File: config.mk
export PLATFORM = ihp-sg13g2
export DESIGN_NAME = reg_dump_ctrl_flat
export DESIGN_NICKNAME = d
export VERILOG_FILES = /design/src/rtl/reg_dump_pkg.sv /design/src/rtl/reg_dump_ctrl_if.sv /design/src/rtl/reg_dump_ctrl.sv /design/src/flat_wrapper.sv
export SDC_FILE = /design/constraint.sdc
export NUM_CORES = 1
export LEC_CHECK = 0
export BUFFER_PORTS_ARGS = -buffer_cell sg13g2_buf_2
export CORE_MARGIN = 35
export CORE_UTILIZATION = 31
export DETAILED_ROUTE_END_ITERATION = 10
export GPL_TIMING_DRIVEN = 0
export HOLD_SLACK_MARGIN = 0.12
export PLACE_DENSITY = 0.6
export SYNTH_ARGS = -nofsm -noshare
export SYNTH_HDL_FRONTEND = slang
export SYNTH_SLANG_ARGS = --single-unit
File: constraint.sdc
create_clock -name clk -period 2.6 [get_ports clk]
set_input_delay 0.26 -clock clk [delete_from_list [all_inputs] [get_ports clk]]
set_output_delay 0.26 -clock clk [all_outputs]
set_load 0.05 [all_outputs]
File: src/rtl/reg_dump_pkg.sv
// Shared types and constants for the register-file dump/load controller.
package reg_dump_pkg;

   localparam int   REG_ADDR_W = 5;
   localparam int   DATA_W     = 32;
   localparam logic MODE_DUMP  = 1'b0;
   localparam logic MODE_LOAD  = 1'b1;

   typedef enum logic [2:0] {
      IDLE,
      RD_ISSUE,
      RD_CAP,
      RD_OUT,
      LD_ACC,
      LD_WR,
      DONE
   } state_t;

endpackage

File: src/rtl/reg_dump_ctrl_if.sv
// Control, register-file and stream signals of reg_dump_ctrl.
interface reg_dump_ctrl_if;
   import reg_dump_pkg::*;

   logic                  start;
   logic                  mode;
   logic                  busy;
   logic                  done;
   logic [REG_ADDR_W-1:0] ReadAddr;
   logic [DATA_W-1:0]     ReadData;
   logic                  RegWrite;
   logic [REG_ADDR_W-1:0] WriteAddr;
   logic [DATA_W-1:0]     WriteData;
   logic                  dout_valid;
   logic                  dout_ready;
   logic [REG_ADDR_W-1:0] dout_addr;
   logic [DATA_W-1:0]     dout_data;
   logic                  din_valid;
   logic                  din_ready;
   logic [DATA_W-1:0]     din_data;

   modport slave (
      input  start, mode, ReadData,
      input  dout_ready, din_valid, din_data,
      output busy, done, ReadAddr,
      output RegWrite, WriteAddr, WriteData,
      output dout_valid, dout_addr, dout_data,
      output din_ready
   );

   modport master (
      output start, mode, ReadData,
      output dout_ready, din_valid, din_data,
      input  busy, done, ReadAddr,
      input  RegWrite, WriteAddr, WriteData,
      input  dout_valid, dout_addr, dout_data,
      input  din_ready
   );

endinterface

File: src/rtl/reg_dump_ctrl.sv
// Streams registers FIRST_REG..LAST_REG out of (dump) or into (load)
// an external register file; every output is a flop.
module reg_dump_ctrl
   import reg_dump_pkg::*;
#(
   parameter int FIRST_REG = 1,
   parameter int LAST_REG  = 31
) (
   input logic           clk,
   input logic           rst,
   reg_dump_ctrl_if.slave bus
);

   localparam logic [REG_ADDR_W-1:0] IDX_FIRST = REG_ADDR_W'(FIRST_REG);
   localparam logic [REG_ADDR_W-1:0] IDX_LAST  = REG_ADDR_W'(LAST_REG);

   state_t                r_state, w_state_nxt;
   logic [REG_ADDR_W-1:0] r_idx, w_idx_nxt;
   logic                  w_last;
   logic                  w_ld_acc;

   logic                  r_busy, w_busy;
   logic                  r_done, w_done;
   logic                  r_reg_write, w_reg_write;
   logic                  r_dout_valid, w_dout_valid;
   logic                  r_din_ready, w_din_ready;
   logic [REG_ADDR_W-1:0] r_read_addr, w_read_addr;
   logic [REG_ADDR_W-1:0] r_write_addr, w_write_addr;
   logic [REG_ADDR_W-1:0] r_dout_addr, w_dout_addr;
   logic [DATA_W-1:0]     r_write_data, w_write_data;
   logic [DATA_W-1:0]     r_dout_data, w_dout_data;

   assign w_last   = (r_idx == IDX_LAST);
   assign w_ld_acc = (r_state == LD_ACC) && bus.din_valid;

   always_ff @(posedge clk or posedge rst) begin
      if (rst) begin
         r_state <= IDLE;
         r_idx   <= '0;
      end else begin
         r_state <= w_state_nxt;
         r_idx   <= w_idx_nxt;
      end
   end

   always_comb begin
      w_state_nxt = r_state;
      w_idx_nxt   = r_idx;
      unique case (r_state)
         IDLE: begin
            if (bus.start) begin
               w_idx_nxt = IDX_FIRST;
               unique case (bus.mode)
                  MODE_DUMP: w_state_nxt = RD_ISSUE;
                  MODE_LOAD: w_state_nxt = LD_ACC;
                  default:   w_state_nxt = IDLE;
               endcase
            end
         end
         RD_ISSUE: w_state_nxt = RD_CAP;
         RD_CAP:   w_state_nxt = RD_OUT;
         RD_OUT: begin
            if (bus.dout_ready) begin
               if (w_last) begin
                  w_state_nxt = DONE;
               end else begin
                  w_idx_nxt   = r_idx + 1'b1;
                  w_state_nxt = RD_ISSUE;
               end
            end
         end
         LD_ACC: begin
            if (bus.din_valid) w_state_nxt = LD_WR;
         end
         LD_WR: begin
            if (w_last) begin
               w_state_nxt = DONE;
            end else begin
               w_idx_nxt   = r_idx + 1'b1;
               w_state_nxt = LD_ACC;
            end
         end
         DONE:    w_state_nxt = IDLE;
         default: w_state_nxt = IDLE;
      endcase
   end

   // Outputs are decoded from the next state and registered,
   // so each one is valid for exactly the cycles of its state.
   always_comb begin
      w_busy       = (w_state_nxt != IDLE);
      w_done       = (w_state_nxt == DONE);
      w_reg_write  = (w_state_nxt == LD_WR);
      w_din_ready  = (w_state_nxt == LD_ACC);
      w_dout_valid = (w_state_nxt == RD_OUT);
      w_read_addr  = '0;
      if (w_state_nxt inside {RD_ISSUE, RD_CAP, RD_OUT})
         w_read_addr = w_idx_nxt;
      w_write_addr = r_write_addr;
      w_write_data = r_write_data;
      if (w_ld_acc) begin
         w_write_addr = r_idx;
         w_write_data = bus.din_data;
      end
      w_dout_addr = r_dout_addr;
      w_dout_data = r_dout_data;
      if (r_state == RD_CAP) begin
         w_dout_addr = r_idx;
         w_dout_data = bus.ReadData;
      end
   end

   always_ff @(posedge clk or posedge rst) begin
      if (rst) begin
         r_busy       <= 1'b0;
         r_done       <= 1'b0;
         r_reg_write  <= 1'b0;
         r_din_ready  <= 1'b0;
         r_dout_valid <= 1'b0;
         r_read_addr  <= '0;
         r_write_addr <= '0;
         r_write_data <= '0;
         r_dout_addr  <= '0;
         r_dout_data  <= '0;
      end else begin
         r_busy       <= w_busy;
         r_done       <= w_done;
         r_reg_write  <= w_reg_write;
         r_din_ready  <= w_din_ready;
         r_dout_valid <= w_dout_valid;
         r_read_addr  <= w_read_addr;
         r_write_addr <= w_write_addr;
         r_write_data <= w_write_data;
         r_dout_addr  <= w_dout_addr;
         r_dout_data  <= w_dout_data;
      end
   end

   assign bus.busy       = r_busy;
   assign bus.done       = r_done;
   assign bus.RegWrite   = r_reg_write;
   assign bus.din_ready  = r_din_ready;
   assign bus.dout_valid = r_dout_valid;
   assign bus.ReadAddr   = r_read_addr;
   assign bus.WriteAddr  = r_write_addr;
   assign bus.WriteData  = r_write_data;
   assign bus.dout_addr  = r_dout_addr;
   assign bus.dout_data  = r_dout_data;

endmodule

File: src/flat_wrapper.sv
// flat-port wrapper written by rule: the top's interface ports become plain ports
module reg_dump_ctrl_flat import reg_dump_pkg::*;
#(
   parameter int FIRST_REG = 1,
   parameter int LAST_REG  = 31
)
  (clk, rst, bus_start, bus_mode, bus_ReadData, bus_dout_ready, bus_din_valid, bus_din_data, bus_busy, bus_done, bus_ReadAddr, bus_RegWrite, bus_WriteAddr, bus_WriteData, bus_dout_valid, bus_dout_addr, bus_dout_data, bus_din_ready);
  reg_dump_ctrl_if bus_i ();
  input logic clk;
  input logic rst;
  input wire logic [$bits(bus_i.start)-1:0] bus_start;
  input wire logic [$bits(bus_i.mode)-1:0] bus_mode;
  input wire logic [$bits(bus_i.ReadData)-1:0] bus_ReadData;
  input wire logic [$bits(bus_i.dout_ready)-1:0] bus_dout_ready;
  input wire logic [$bits(bus_i.din_valid)-1:0] bus_din_valid;
  input wire logic [$bits(bus_i.din_data)-1:0] bus_din_data;
  output wire logic [$bits(bus_i.busy)-1:0] bus_busy;
  output wire logic [$bits(bus_i.done)-1:0] bus_done;
  output wire logic [$bits(bus_i.ReadAddr)-1:0] bus_ReadAddr;
  output wire logic [$bits(bus_i.RegWrite)-1:0] bus_RegWrite;
  output wire logic [$bits(bus_i.WriteAddr)-1:0] bus_WriteAddr;
  output wire logic [$bits(bus_i.WriteData)-1:0] bus_WriteData;
  output wire logic [$bits(bus_i.dout_valid)-1:0] bus_dout_valid;
  output wire logic [$bits(bus_i.dout_addr)-1:0] bus_dout_addr;
  output wire logic [$bits(bus_i.dout_data)-1:0] bus_dout_data;
  output wire logic [$bits(bus_i.din_ready)-1:0] bus_din_ready;
  assign bus_i.start = bus_start;
  assign bus_i.mode = bus_mode;
  assign bus_i.ReadData = bus_ReadData;
  assign bus_i.dout_ready = bus_dout_ready;
  assign bus_i.din_valid = bus_din_valid;
  assign bus_i.din_data = bus_din_data;
  assign bus_busy = bus_i.busy;
  assign bus_done = bus_i.done;
  assign bus_ReadAddr = bus_i.ReadAddr;
  assign bus_RegWrite = bus_i.RegWrite;
  assign bus_WriteAddr = bus_i.WriteAddr;
  assign bus_WriteData = bus_i.WriteData;
  assign bus_dout_valid = bus_i.dout_valid;
  assign bus_dout_addr = bus_i.dout_addr;
  assign bus_dout_data = bus_i.dout_data;
  assign bus_din_ready = bus_i.din_ready;
  reg_dump_ctrl #(.FIRST_REG(FIRST_REG), .LAST_REG(LAST_REG)) u_core (.clk(clk), .rst(rst), .bus(bus_i));
endmodule
== Word level (Yosys, flattened, before mapping) ==
Index checks and enable logic that the tools add are counted.
Widths: inputs -> output; s select.
Word-level totals
  bits in registers: 92
  input port bits: 70
  output and inout port bits: 84
  word-level logic and storage cells: 42
Cells by class
  $add $sub $neg: 1
  equality and inequality tests: 12
  multiplexer cells: 12
  bitwise gates (word level): 1
  reduce and logical (&&, ||, !) cells: 4
Operators with widths (number)
  $mux 5: 4
  $pmux 3 s6: 1
  $eq 3x3->1 const B: 5
  $pmux 5 s3: 1
  $eq 3x2->1 const B: 4
  $mux 3: 4
  $eq 3x1->1 const B: 2
  $pmux 3 s2: 1
  $reduce_bool 3->1: 2
  $add 5x1->5 const B: 1
  $eq 5x5->1 const B: 1
  $logic_not 3->1: 1
  $mux 2: 1
  $logic_and 1x1->1: 1
  $not 1->1: 1

== Depth between registers and ports, before layout ==
Gate-level depths: netlist of the first run.
  word-level depth: 7
  depth in mapped cells: 7
  mapped depth without buffers: 4

== Least setup slack after synthesis of the first run ==
OpenSTA, ideal clock, no wires.
  path type: register to register
  start: reg u_core.r_state[0]
  end: reg u_core.r_write_data[0] (netlist: u_core.bus.WriteData[0])
  setup time: 0.123 ns
  arrival: 0.848 ns
  data required time: 2.477 ns
  slack: 1.628 ns
  stages on the path, launching flop included: 8
  buffers on the path: 3
  period minus slack after synthesis: 0.972 ns
  cell sequence: dfrbpq_1 > buf_16 > nor2_2 > nand3_1 > buf_4 > inv_8 > buf_16 > mux2_1
On the way
  cells in the longest elaborated chain, start to end: 2
RTL lines
  from (decl): RTL line reg_dump_ctrl.sv:17  | state_t r_state, w_state_nxt;
  from (signal assigned): RTL line reg_dump_ctrl.sv:41  | r_state <= w_state_nxt;
  $eq 3x3->1: RTL line reg_dump_ctrl.sv:34  | assign w_ld_acc = (r_state == LD_ACC) && bus.din_valid;
  $logic_and 1x1->1: RTL line reg_dump_ctrl.sv:34
  to (signal assigned): RTL line reg_dump_ctrl.sv:133  | r_write_data <= w_write_data;
  to (decl): RTL line reg_dump_ctrl.sv:30  | logic [DATA_W-1:0] r_write_data, w_write_data;
No other way between the ends.
A chain may end at the register's enable or synchronous reset.

== Worst setup path in the final report of the first run ==
  start: reg u_core.r_state[2]
  end: reg u_core.r_dout_data[11] (netlist: u_core.bus.dout_data[11])
On the way
  cells in the longest elaborated chain, start to end: 1
RTL lines
  $eq 3x2->1: RTL line reg_dump_ctrl.sv:107  | if (r_state == RD_CAP) begin
  to (signal assigned): RTL line reg_dump_ctrl.sv:135  | r_dout_data <= w_dout_data;
  to (decl): RTL line reg_dump_ctrl.sv:31  | logic [DATA_W-1:0] r_dout_data, w_dout_data;
No other way between the ends.

==> impl_metrics.yaml, run 1 <==
yosys:
  synth_seq_area_share_pct: 65.03
  ys_warn_count: 1
  synth_seq_cells: 92
  synth_ff_type: "dfrbpq_1"
  yosysMostFrequentCell: "dfrbpq_1"
  synth_top_area_share_pct: 65.03
  synth_nets: 323
  synth_common_cells: "92 x dfrbpq_1, 69 x mux2_1, 12 x nand2_1"
  syn_inst: 253
  syn-cell-area_mm2: 0.006931
  synth_area_per_cell_um2: 27.40
  yosysTopAreaCell: "dfrbpq_1"
  ys_top_cells_by_area: "dfrbpq_1 65%, mux2_1 18%, buf_16 2.6%"
  synthDistinctLibCells: 29
clock_network:
  cts-resized-gates: 0
  ctsHoldBuffers: 0
  path_clk_slew_ns: 0.03
  cts_made_buffers: 17
  clockBufferDepth: 2
  cts.sinks: 92
  h-tree-depth: 4
  clk_latency_ns: 0.30
  root_buffer: "buf_8"
  tritoncts: "done"
  cts_setup_buffers: 0
global_routing:
  grt_max_degree: 17
  grt_pass1_wl_um: 24940
  grt-ovfl-total: 0
  grt_use_total_pct: 4.876
  grt_pass1_vias: 2914
  antenna_found_initial: 0
floorplanning:
  die-height_um: 219.5
  core_area_mm2: 0.02144
  num_rows: 38
  initial_utilization_pct: 32.32
  ios: 154
  die_w_um: 219.5
  die_area_mm2: 0.04819
  taps: 0
job:
  drv_cap: 0
route:
  viasPerCell: 5.885
  drtAntennaViolNets: 0
  dr.pass1.iters: 4
  wl_per_cell_um: 38.98
  drtIter0Drc: 73
  vias: 2666
  wl_um: 17660
  route.detailed.drc: 0
timing:
  rsz0062_at_grt: "no"
  drv_fanout: 1
  setup_viol: 0
  slew_violations: 0
  finClkSkew_ns: 0.003356
  tightest_slew_ns: 0.3344
  hold_viol: 0
  fmax_mhz: 565.8
  min_period_ns: 1.768
  slew_headroom_pct: 86.66
  period_share_pct: 67.98
critical_path:
  reg2reg_slack_ns: 0.83
  crit_required_ns: 2.78
  end_kind: "register"
  rr_worst_depth: 9
  cp_max_fo: 8
  crit_path_start_kind: "register"
  worstPathArrival_ns: 1.94
  path_class: "reg -> reg"
power_and_ir_drop:
  leakagePower_uw: 0.8425
  peakVddDrop_mv: 5.140
  powerDensity_mw_per_mm2: 740.0
finish:
  final.fill_count: 1237
  post-route-util_pct: 43.27
  final_area_mm2: 0.009279
  areaGrowthSynthToFinish_pct: 33.87
  drive_gt1_share_pct: 42.83
  finalNetCount: 521
  antenna_cells: 0
placed_design:
  place_congestion: 0.5665
  portBuffers: 153
  dp_hpwl_um: 14580
  place_area_mm2: 0.008508
run_status:
  violations: "max-fanout violations"
  status: "finished with violations"
hold_path:
  hold_depth: 2
  hp-class: "in -> reg"
sequential cells by signal (all words and copies together) (netlist names):
name and flops:
u_core.r_idx 5, u_core.bus.busy 1, u_core.bus.RegWrite 1, u_core.bus.dout_valid 1
u_core.bus.WriteData 32, u_core.bus.ReadAddr 5, u_core.bus.done 1, u_core.r_state 3
u_core.bus.din_ready 1, u_core.bus.dout_data 32, u_core.bus.WriteAddr 5, u_core.bus.dout_addr 5
worst paths after layout:
kind                                          from                  endpoint
max                              u_core.r_state[2]  u_core.bus.dout_data[11]
min                               bus_ReadData[30]  u_core.bus.dout_data[30]
max reg2reg                      u_core.r_state[2]  u_core.bus.dout_data[11]
min reg2reg                u_core.bus.dout_addr[4]   u_core.bus.dout_addr[4]
max in group asynchronous                      rst  u_core.bus.dout_data[16]
min in group asynchronous                      rst  u_core.bus.WriteData[29]
layout by cell type, fill, tap and decap left out, types with 4 or more instances in the layout:
cell / n
mux2_1: 69
buf_4: 4
a221oi_1: 4
a21oi_1: 7
inv_1: 11
and2_1: 6
buf_1: 26
a22oi_1: 5
nor2_1: 4
nand2_1: 12
dfrbpq_1: 92
buf_2: 153
nand3_1: 5
mux2_2: 5
buf_8: 5
buf_16: 20
routing by layer:
layer   track usage [%]  up-vias  wire length (µm)
Metal4                0        0                78
Metal1                -     1370                 -
Metal3            7.664       24              7470
Metal2            12.31     1272             10110
Metal5                0        -                 0
critical path: stages, from the launching register on:
cell and delay (ns):
dfrbpq_1 0.19, buf_8 0.08, buf_1 0.13, nand2b_2 0.15, nor2_1 0.09, buf_4 0.12, buf_1 0.29, buf_8 0.16
buf_1 0.22, mux2_1 0.22
report_power, final:
part	switching, µW	total, µW	internal [µW]
Sequential	203	3010	2810
Combinational	1550	2510	953
Clock	427	1350	925
per-stage QoR:
step	total power (µW)	hold slack, ns	cells	setup TNS [ns]	setup slack [ns]
floorplan	4792	0.3382	253	0	0.5439
global placement	5544	0.3079	406	-10.84	-0.1440
detailed placement	5584	0.3086	432	0	0.7853
CTS	6965	0.1268	453	0	0.7921
global route	7161	0.1224	453	0	0.6959
finish	6867	0.1526	453	0	0.8325
logic make-up (layout without fill, tap and decap cells):
kind of cell | Yosys count | in the layout | synth area share (%)
buffers and inverters | 20 | 220 | 5.628
multiplexers | 74 | 74 | 19.50
flip-flops | 92 | 92 | 65.03
AND/OR/NAND/NOR | 47 | 47 | 6.676
AO/OA/AOI/OAI | 20 | 20 | 3.165
cell type report:
| type | count | area (µm²) | area share, % |
|---|---|---|---|
| flip-flops and latches | 92 | 4507 | 48.57 |
| plain buffers | 12 | 333.9 | 3.598 |
| clock inverters | 4 | 21.77 | 0.2347 |
| clock buffers | 17 | 749.3 | 8.076 |
| multi-input cells | 141 | 2034 | 21.92 |
| inverters | 8 | 56.25 | 0.6062 |
| repair buffers | 179 | 1577 | 16.99 |
No activity file was read; power rests on OpenSTA's default activity.
==> inputs of run 2 (changes only) <==
--- a/config.mk
+++ b/config.mk
@@ -5,13 +5,14 @@
 export SDC_FILE = /design/constraint.sdc
 export NUM_CORES = 1
 export LEC_CHECK = 0
+export ABC_AREA = 1
 export BUFFER_PORTS_ARGS = -buffer_cell sg13g2_buf_2
 export CORE_MARGIN = 35
 export CORE_UTILIZATION = 31
 export DETAILED_ROUTE_END_ITERATION = 10
 export GPL_TIMING_DRIVEN = 0
 export HOLD_SLACK_MARGIN = 0.12
-export PLACE_DENSITY = 0.6
+export PLACE_DENSITY = 0.61
 export SYNTH_ARGS = -nofsm -noshare
 export SYNTH_HDL_FRONTEND = slang
 export SYNTH_SLANG_ARGS = --single-unit
==> constraint.sdc (replaced) <==
create_clock -name clk -period 1.79 [get_ports clk]
set_input_delay 0.179 -clock clk [delete_from_list [all_inputs] [get_ports clk]]
set_output_delay 0.179 -clock clk [all_outputs]
set_load 0.05 [all_outputs]
==> impl_metrics.yaml, run 2 <==
yosys:
  yosysMostFrequentCell: "dfrbpq_1"
  synth_common_cells: "92 x dfrbpq_1, 64 x mux2_1, 28 x nand2_1"
  synth_seq_area_share_pct: 67.96
  ys_warn_count: 1
  syn_inst: 270
  synth_seq_cells: 92
  synth_top_area_share_pct: 67.96
  synth_ff_type: "dfrbpq_1"
  synth_area_per_cell_um2: 24.56
  synthDistinctLibCells: 20
  syn-cell-area_mm2: 0.006632
  synth_nets: 340
  yosysTopAreaCell: "dfrbpq_1"
  ys_top_cells_by_area: "dfrbpq_1 68%, mux2_1 18%, nand2_1 3.1%"
global_routing:
  grt-ovfl-total: 0
  grt_max_degree: 17
  grt_pass1_wl_um: 26600
  antenna_found_initial: 0
  grt_pass1_vias: 3157
  grt_use_total_pct: 5.273
critical_path:
  worstReg2RegEnd: "u_core.bus.dout_data[17]"
  worst_path_most_repeated_cell: "buf_1"
  crit_required_ns: 1.89
  reg2reg_slack_ns: 0.62
  worstPathArrival_ns: 1.29
  cp_max_fo: 8
  rr_startpoint: "u_core.r_state[2]"
  cp_cell_sequence: "buf_2 -> inv_2 -> buf_1 -> buf_1 -> buf_1 -> buf_1"
  cp_num_buf_inv: 6
  rr_worst_depth: 6
  crit_family: "buffers and inverters"
  path_class: "in -> async"
  slowest_delay_ns: 0.28
  cp_slowest_cell: "buf_1"
  end_kind: "asynchronous set/reset pin"
  crit_path_start_kind: "input port"
placed_design:
  dp_hpwl_um: 14410
  portBuffers: 153
  place_congestion: 0.5796
route:
  drtIter0Drc: 101
  drtAntennaViolNets: 0
  wl_per_cell_um: 35.51
  dr.pass1.iters: 4
  wl_um: 18860
  vias: 2892
  route.detailed.drc: 0
  viasPerCell: 5.446
hold_path:
  hp-class: "in -> reg"
  whs_endpoint: "u_core.bus.dout_valid"
  hold_depth: 4
  hp-start: "bus_dout_ready"
power_and_ir_drop:
  switching_share_pct: 31.51
  power_uw: 9437
  cell_internal_pwr_uw: 6463
  p_switching_uw: 2974
  leakagePower_uw: 0.7480
  pwr-share-clk_pct: 20.8
  powerDensity_mw_per_mm2: 943.3
  pwr-share-comb_pct: 34.3
  peakVddDrop_mv: 6.599
  seq_power_share_pct: 44.9
finish:
  drive_gt1_share_pct: 36.16
  areaGrowthSynthToFinish_pct: 50.86
  post-route-util_pct: 49.02
  antenna_cells: 0
  layout_common_cells: "155 x buf_2, 92 x dfrbpq_1, 64 x mux2_1, 64 x dlygate4sd3_1, 28 x nand2_1"
  final_common_cell: "buf_2"
  finalNetCount: 599
run_status:
  status: "finished with violations"
  violations: "max-fanout violations"
clock_network:
  path_clk_slew_ns: 0.03
  cts_made_buffers: 17
  cts.sinks: 92
  ctsHoldBuffers: 64
  tritoncts: "done"
  h-tree-depth: 4
  clk_latency_ns: 0.29
  clockBufferDepth: 2
  cts-resized-gates: 0
  cts_setup_buffers: 0
  root_buffer: "buf_8"
timing:
  finClkSkew_ns: 0.003077
  slew_headroom_pct: 90.20
  tightest_slew_ns: 0.2457
  min_period_ns: 1.193
  rsz0062_at_grt: "no"
  slew_violations: 0
  hold_viol: 0
  period_share_pct: 66.66
  setup_viol: 0
  setup_tns_ns: 0
  fmax_mhz: 838.1
  drv_fanout: 1
floorplanning:
  ios: 154
  core_area_mm2: 0.02041
  die_w_um: 216.3
  die-height_um: 216.3
  taps: 0
  initial_utilization_pct: 32.49
  num_rows: 37
  die_area_mm2: 0.04677
job:
  drv_cap: 0
==> run 2: changes by cell type in the layout (fill, tap and decap cells not counted), sizes merged, moves of 3 or more <==
cell         delta
dlygate4sd3    +64
nand3b          -3
nor2           +11
buf             -5
inv            +12
a221oi          -4
nand2          +23
o21ai           +9
and2            -6
mux2           -10
a22oi           -5
==> run 2: how the worst max path moves through the flow <==
| stage | startpoint | endpoint | slack (ns) | cells after the start |
|---|---|---|---|---|
| finish | rst | u_core.bus.dout_data[17] | 0.60 | 6 |
| global route | rst | u_core.bus.dout_data[11] | 0.49 | 6 |
| CTS | rst | u_core.bus.dout_data[17] | 0.57 | 6 |
| detailed placement | rst | u_core.bus.dout_data[13] | 0.26 | 6 |
| global placement | rst | u_core.bus.WriteData[10] | 0.18 | 2 |
| floorplan | rst | u_core.bus.ReadAddr[0] | 0.60 | 1 |
==> run 2: power groups by stage <==
stage	sequential [µW]	combinational [µW]	clock [µW]
after floorplan	5440	965	0
after global placement	4230	3140	0
after detailed placement	4250	3190	0
after CTS	4230	3280	2010
after global routing	4300	3450	2080
final	4230	3240	1960
==> run 2: worst min-delay path: cells and delay by family <==
kind	cells	cell delay, ns
buf+inv	2	0.09
simple gates	2	0.13
==> run 2: layout make-up <==
class	count	area [µm²]
clock buffer	17	749.3
sequential	92	4507
clock inverter	4	21.77
fill	1104	10400
timing repair buffer	240	2600
buffer	10	136.1
inverter	20	117.9
multi-input combinational	148	1872
==> run 2: layer usage <==
layer	up-vias	track usage [%]	wire, µm	part of all wire, %
Metal4	0	0.07246	114	0.60
Metal3	18	8.610	8273	44
Metal5	-	0	0	0
Metal1	1498	-	-	-
Metal2	1376	12.84	10470	56
==> run 2: through the flow <==
stage | hold WS [ns] | cell area, µm² | setup slack (ns) | cells
finish | 0.1439 | 10000 | 0.5968 | 531
global route | 0.1442 | 10000 | 0.4860 | 531
CTS | 0.1218 | 10000 | 0.5660 | 531
detailed placement | 0.2802 | 8188 | 0.2640 | 446
global placement | 0.2791 | 8021 | 0.1780 | 423
floorplan | 0.3026 | 6633 | 0.6000 | 270
==> run 2: kinds of logic (layout without fill, tap and decap cells) <==
family,after synthesis,in the layout,share of synthesized area (%)
mux,64,64,17.51
buf+inv,30,291,3.803
flops,92,92,67.96
compound gates,18,18,2.462
xor+xnor,1,1,0.2189
simple gates,65,65,8.044
